### src/rtl/exp_pkg.sv
`default_nettype none
// ============================================================================
//  Module      : exp_pkg
//  Description : Shared constants for the exponent-unit result buffer.
//                Used by exp_result_fifo and exp_result_buffer.
//                Optional feature macro: EXP_RESULT_DROP_CNT_EN.
//  Revision    : 1.0 - initial release
// ============================================================================
package exp_pkg;

    // Default result word width; matches the exponent unit's y output.
    localparam int EXP_WIDTH     = 16;

    // Default number of buffer entries.
    localparam int EXP_BUF_DEPTH = 4;

    // Width of the optional discarded-capture counter.
    localparam int DROP_CNT_W    = 8;

    // Increment that sticks at all-ones instead of wrapping to zero.
    function automatic logic [DROP_CNT_W-1:0] sat_inc(input logic [DROP_CNT_W-1:0] value);
        if (value == {DROP_CNT_W{1'b1}}) begin
            return value;
        end
        return value + DROP_CNT_W'(1);
    endfunction

endpackage : exp_pkg
`default_nettype wire

### src/rtl/exp_result_fifo.sv
`default_nettype none
// ============================================================================
//  Module      : exp_result_fifo
//  Description : Circular word store with head/tail pointers and an occupancy
//                count. full and valid are derived from the count, so pointer
//                equality never has to be disambiguated. Entry contents are
//                intentionally not reset.
//  Revision    : 1.0 - initial release
// ============================================================================
module exp_result_fifo
    import exp_pkg::*;
#(
    parameter int WIDTH = EXP_WIDTH,
    parameter int DEPTH = EXP_BUF_DEPTH
) (
    input  logic                       clk,
    input  logic                       rst,
    input  logic                       clr,
    input  logic                       push,
    input  logic [WIDTH-1:0]           wdata,
    input  logic                       pop,
    output logic [WIDTH-1:0]           rdata,
    output logic                       valid,
    output logic                       full,
    output logic [$clog2(DEPTH+1)-1:0] count
);

    localparam int PTR_W = $clog2(DEPTH);
    localparam int CNT_W = $clog2(DEPTH+1);

    localparam logic [CNT_W-1:0] c_depth = CNT_W'(DEPTH);
    localparam logic [CNT_W-1:0] c_cnt_one = CNT_W'(1);
    localparam logic [PTR_W-1:0] c_ptr_one = PTR_W'(1);

    logic [WIDTH-1:0] r_mem [DEPTH];
    logic [PTR_W-1:0] r_wr_ptr;
    logic [PTR_W-1:0] r_rd_ptr;
    logic [CNT_W-1:0] r_count;

    logic w_wr;
    logic w_rd;

    // A read needs a stored word; a write needs room unless a read frees a slot this edge.
    assign w_rd = pop & (r_count != '0);
    assign w_wr = push & ((r_count != c_depth) | w_rd);

    assign rdata = r_mem[r_rd_ptr];
    assign valid = (r_count != '0);
    assign full  = (r_count == c_depth);
    assign count = r_count;

    // Storage write at the tail; flush wins so nothing is written during clr.
    always_ff @(posedge clk) begin
        if (w_wr && !clr) begin
            r_mem[r_wr_ptr] <= wdata;
        end
    end

    // Pointer and occupancy bookkeeping; DEPTH is a power of two so pointers wrap naturally.
    always_ff @(posedge clk or negedge rst) begin
        if (!rst) begin
            r_wr_ptr <= '0;
            r_rd_ptr <= '0;
            r_count  <= '0;
        end else if (clr) begin
            r_wr_ptr <= '0;
            r_rd_ptr <= '0;
            r_count  <= '0;
        end else begin
            if (w_wr) begin
                r_wr_ptr <= r_wr_ptr + c_ptr_one;
            end
            if (w_rd) begin
                r_rd_ptr <= r_rd_ptr + c_ptr_one;
            end
            case ({w_wr, w_rd})
                2'b10:   r_count <= r_count + c_cnt_one;
                2'b01:   r_count <= r_count - c_cnt_one;
                default: r_count <= r_count;
            endcase
        end
    end

endmodule : exp_result_fifo
`default_nettype wire

### src/rtl/exp_result_buffer.sv
`default_nettype none
// ============================================================================
//  Module      : exp_result_buffer
//  Description : Captures the exponent unit's result on each rising edge of
//                its done level and queues it for a ready/valid consumer.
//                Captures arriving while full (with no simultaneous pop) are
//                dropped and flagged by a sticky overflow bit.
//                Optional feature macro: EXP_RESULT_DROP_CNT_EN adds an 8-bit
//                saturating count of dropped captures on port drop_cnt.
//  Revision    : 1.0 - initial release
// ============================================================================
module exp_result_buffer
    import exp_pkg::*;
#(
    parameter int WIDTH = EXP_WIDTH,
    parameter int DEPTH = EXP_BUF_DEPTH
) (
    input  logic                       clk,
    input  logic                       rst,
    input  logic [WIDTH-1:0]           y_in,
    input  logic                       done_in,
    input  logic                       clr,
    input  logic                       out_ready,
    output logic [WIDTH-1:0]           out_data,
    output logic                       out_valid,
    output logic                       full,
    output logic [$clog2(DEPTH+1)-1:0] count,
    output logic                       overflow
`ifdef EXP_RESULT_DROP_CNT_EN
    ,
    output logic [DROP_CNT_W-1:0]      drop_cnt
`endif
);

    logic r_done_q;
    logic r_armed;
    logic r_overflow;

    logic w_capture;
    logic w_pop;
    logic w_push;
    logic w_drop;

    // Rising edge of done_in only; r_armed blocks a capture on the first edge
    // after reset release when done_in was already high.
    assign w_capture = done_in & ~r_done_q & r_armed;
    assign w_pop     = out_valid & out_ready;
    // A pop in the same edge makes room, so a capture into a full buffer still lands.
    assign w_push    = w_capture & (~full | w_pop);
    assign w_drop    = w_capture & full & ~w_pop;

    assign overflow  = r_overflow;

    // Edge-detect history and post-reset arming; both keep running during clr.
    always_ff @(posedge clk or negedge rst) begin
        if (!rst) begin
            r_done_q <= 1'b0;
            r_armed  <= 1'b0;
        end else begin
            r_done_q <= done_in;
            r_armed  <= 1'b1;
        end
    end

    // Sticky drop indicator, cleared only by reset or flush.
    always_ff @(posedge clk or negedge rst) begin
        if (!rst) begin
            r_overflow <= 1'b0;
        end else if (clr) begin
            r_overflow <= 1'b0;
        end else if (w_drop) begin
            r_overflow <= 1'b1;
        end
    end

`ifdef EXP_RESULT_DROP_CNT_EN
    logic [DROP_CNT_W-1:0] r_drop_cnt;

    assign drop_cnt = r_drop_cnt;

    // Saturating count of discarded captures.
    always_ff @(posedge clk or negedge rst) begin
        if (!rst) begin
            r_drop_cnt <= '0;
        end else if (clr) begin
            r_drop_cnt <= '0;
        end else if (w_drop) begin
            r_drop_cnt <= sat_inc(r_drop_cnt);
        end
    end
`endif

    exp_result_fifo #(
        .WIDTH (WIDTH),
        .DEPTH (DEPTH)
    ) u_fifo (
        .clk   (clk),
        .rst   (rst),
        .clr   (clr),
        .push  (w_push),
        .wdata (y_in),
        .pop   (w_pop),
        .rdata (out_data),
        .valid (out_valid),
        .full  (full),
        .count (count)
    );

endmodule : exp_result_buffer
`default_nettype wire

### config.mk
export PLATFORM = asap7
export DESIGN_NAME = exp_result_buffer
export DESIGN_NICKNAME = d
export VERILOG_FILES = /design/src/rtl/exp_pkg.sv /design/src/rtl/exp_result_fifo.sv /design/src/rtl/exp_result_buffer.sv
export SDC_FILE = /design/constraint.sdc
export NUM_CORES = 1
export LEC_CHECK = 0
export BUFFER_PORTS_ARGS = -buffer_cell BUFx2_ASAP7_75t_R
export CAP_MARGIN = 5
export CORE_UTILIZATION = 30
export CORNER = TC
export DETAILED_ROUTE_END_ITERATION = 10
export PLACE_DENSITY = 0.47
export SYNTH_ARGS = -nofsm -noshare
export SYNTH_HDL_FRONTEND = slang
export SYNTH_HIERARCHICAL = 1
export SYNTH_MINIMUM_KEEP_SIZE = 0
export SYNTH_SLANG_ARGS = --single-unit
### constraint.sdc
# times in ps, capacitances in fF
create_clock -name clk -period 523 [get_ports clk]
set_input_delay 78.45 -clock clk [delete_from_list [all_inputs] [get_ports clk]]
set_output_delay 78.45 -clock clk [all_outputs]
set_load 0.5 [all_outputs]
==> results.sh <==
export IMPL_grt_overflow=0
export IMPL_seqPwrFrac_pct=51.2
export IMPL_multi_input_area_um2=25.54
export IMPL_initial_core_util_pct=30.30
export IMPL_status="complete, no violations"
export IMPL_cts_resized_gates=0
export IMPL_finalSetupTns_ps=0
export IMPL_grt_pass1_vias=3483
export IMPL_drcViolationCount=0
export IMPL_synthSimpleGateAreaFrac_pct=21.90
export IMPL_grt_max_degree=50
export IMPL_path_clk_slew_ps=24
export IMPL_dieArea_um2=243.2
export IMPL_drive_above_1_share_pct=32.92
export IMPL_dr_total_vias=3892
export IMPL_pwr_share_clk_pct=32.1
export IMPL_clock_skew_ps=3.988
export IMPL_total_power_mw=0.3737
export IMPL_globalRouteTotalUtil_pct=6.212
export IMPL_ir_drop_v=0.001204
export IMPL_syn_instance_count=445
export IMPL_syn_avg_cell_area_um2=0.1246
export IMPL_final_cell_mix="75 x INVx1, 64 x DFFHQNx1, 47 x AO21x1"
export IMPL_worst_pin_slew_ps=177.9
export IMPL_num_rows=50
export IMPL_fillCellCount=891
export IMPL_max_cap_violations=0
export IMPL_p_per_area_nw_per_um2=6214
export IMPL_period_needed_ps=425.4
export IMPL_die_w_um=15.60
export IMPL_drt_first_pass_iters=4
export IMPL_required_ps=583
export IMPL_synth_seq_cells=74
export IMPL_p_comb_share_pct=16.8
export IMPL_diodes=0
export IMPL_critPathSlowestCell="DFFASRHQNx1"
export IMPL_antenna_left=0
export IMPL_area_sequential_um2=22.45
export IMPL_slowest_delay_ps=93
export IMPL_numCtsBuffers=9
export IMPL_worstPathMaxFanout=30
export IMPL_hold_viol_final=0
export IMPL_synth_adder_area_share_pct=0
export IMPL_fin_crit_sh_pct=81.35
export IMPL_yosysWarnings=33
export IMPL_synth_top_area_share_pct=33.66
export IMPL_cp_start_kind="register"
export IMPL_crit_chain="AND3x1 > INVx1 > AND2x4 > OA21x2 > OA211x2 > BUFx3 > AND4x1 > AO21x2"
export IMPL_drv_slew=0
export IMPL_hp_class="in2async"
export IMPL_die_height_um=15.60
export IMPL_cts_root_buf="BUFx4"
export IMPL_core_area_um2=183.0
export IMPL_synth_area_leaders="DFFHQNx1 34%, AND4x1 8.5%, AO21x1 7.4%"
export IMPL_grt_setup_unrepaired="no"
export IMPL_syn_to_final_growth_pct=8.466
export IMPL_slew_headroom_pct=44.42
export IMPL_dpl_hpwl_um=751.8
export IMPL_synth_top_area_cell="DFFHQNx1"
export IMPL_cts_setup_buffers=0
export IMPL_drt_iter0_markers=73
export IMPL_tritoncts="done"
export IMPL_swShare_pct=25.17
export IMPL_layout_commonest_cell="INVx1"
export IMPL_cts_sinks=74
export IMPL_nets=496
export IMPL_grt_pass1_wl_mm=1.881
export IMPL_internal_power_mw=0.2796
export IMPL_path_class="reg2reg"
export IMPL_portBuffers=42
export IMPL_ys_types=30
export IMPL_drt_wl_total_mm=1.234
export IMPL_cts_max_level=3
export IMPL_clock_fmax_ghz=2.351
export IMPL_power_switching_mw=0.09406
export IMPL_cts_buffer_depth=2
export IMPL_synth_compound_area_share_pct=23.30
export IMPL_vias_per_cell=6.710
export IMPL_cp_arrival_ps=485
export IMPL_num_io_pins=43
export IMPL_synth_xor_area_share_pct=0.8677
export IMPL_hold_buffers=0
export IMPL_gp_congestion=0.5190
export IMPL_crit_path_end_kind="register"
export IMPL_yosysSeqAreaShare_pct=40.49
export IMPL_syn_cell_area_um2=55.45
export IMPL_wl_per_cell_um=2.128
export IMPL_clock_latency_ps=64
export IMPL_setup_violations_final=0
export IMPL_p_leak_nw=54.34
export IMPL_synth_comb_area_leader="compound AO/OA/AOI/OAI gates"
## state kept, by name (all words and copies together) (netlist names)
name	flops
overflow	1
u_fifo/r_wr_ptr	2
u_fifo/count	3
u_fifo/r_rd_ptr	2
r_done_q	1
r_armed	1
u_fifo/r_mem	64
## power by group through the flow
| stage | Combinational [mW] | Sequential (mW) | Clock [mW] |
|---|---|---|---|
| final | 0.0627 | 0.191 | 0.120 |
| after CTS | 0.0635 | 0.191 | 0.122 |
| after global placement | 0.0630 | 0.198 | 0 |
| after detailed placement | 0.0631 | 0.198 | 0 |
| after global routing | 0.0667 | 0.192 | 0.127 |
| after floorplan | 0.0467 | 0.197 | 0 |
## cell type report
type / instances / share of cell area (%)
tie: 11 / 0.8000
multi-input combinational: 255 / 42.47
sequential: 74 / 37.33
clock buffer: 16 / 3.030
inverter: 76 / 5.552
timing repair buffer: 48 / 5.964
tap: 100 / 4.848
## final timing paths
kind,start,cells past startpoint,slack [ps],endpoint
setup / recovery,u_fifo/count[0],8,98,u_fifo/r_mem[2][5]
hold / removal,rst,1,9,u_fifo/count[1]
setup reg to reg,u_fifo/count[0],8,98,u_fifo/r_mem[2][5]
hold reg to reg,overflow,1,58,overflow
max in group asynchronous,rst,1,496,u_fifo/r_wr_ptr[1]
min in group clk,done_in,1,15,r_done_q
## kinds of logic after synthesis
logic type,after synthesis
AOI/OAI and AO/OA,128
xor gates and xnor gates,3
buffers and inverters,114
DFF,74
other,2
and+or+nand+nor,124
## synthesized netlist by cell type
cell type	instances
BUFx6f	9
XNOR2x2	3
DFFHQNx1	64
AND2x4	2
OR3x1	3
AOI211x1	1
OR2x2	2
OA21x2	21
AND2x2	3
NAND2x1	19
AND3x1	4
AO211x2	1
OR4x1	18
BUFx3	2
NOR2x1	20
INVx2	1
AND3x4	1
AO21x1	47
INVx1	75
OAI21x1	2
AND4x2	3
AOI21x1	2
AO21x2	35
TIEHIx1	2
BUFx2	24
AND4x1	46
BUFx12f	3
OA211x2	19
DFFASRHQNx1	10
OR3x2	3
## routing by layer
layer / global-route usage, % / wire length [µm]
M5: 2.494 / 39
M2: 15.44 / 575
M7: 0 / 0
M4: 1.610 / 71
M6: 0 / 0
M3: 11.03 / 548
## critical path: cells and delay by family (launching register included)
kind            cells  cell delay [ps]
compound gates      3              137
simple gates        3              103
flops               1               93
buf+inv             2               73
## through the flow
step / instances / cell area, µm² / worst slack [ps] / hold slack (ps) / util, %
6_report: 580 / 60.14 / 97.56 / 9.404 / 32.87
5_1_grt: 580 / 60.14 / 86.44 / 6.709 / 32.87
4_1_cts: 580 / 60.14 / 103.8 / 7.636 / 32.87
3_5_place_dp: 564 / 58.32 / 105.3 / 59.56 / 31.87
3_3_place_gp: 564 / 58.32 / 110.2 / 59.25 / 31.87
2_1_floorplan: 454 / 55.84 / 189.2 / 55.74 / -
Power figures use the tool's default switching activity.
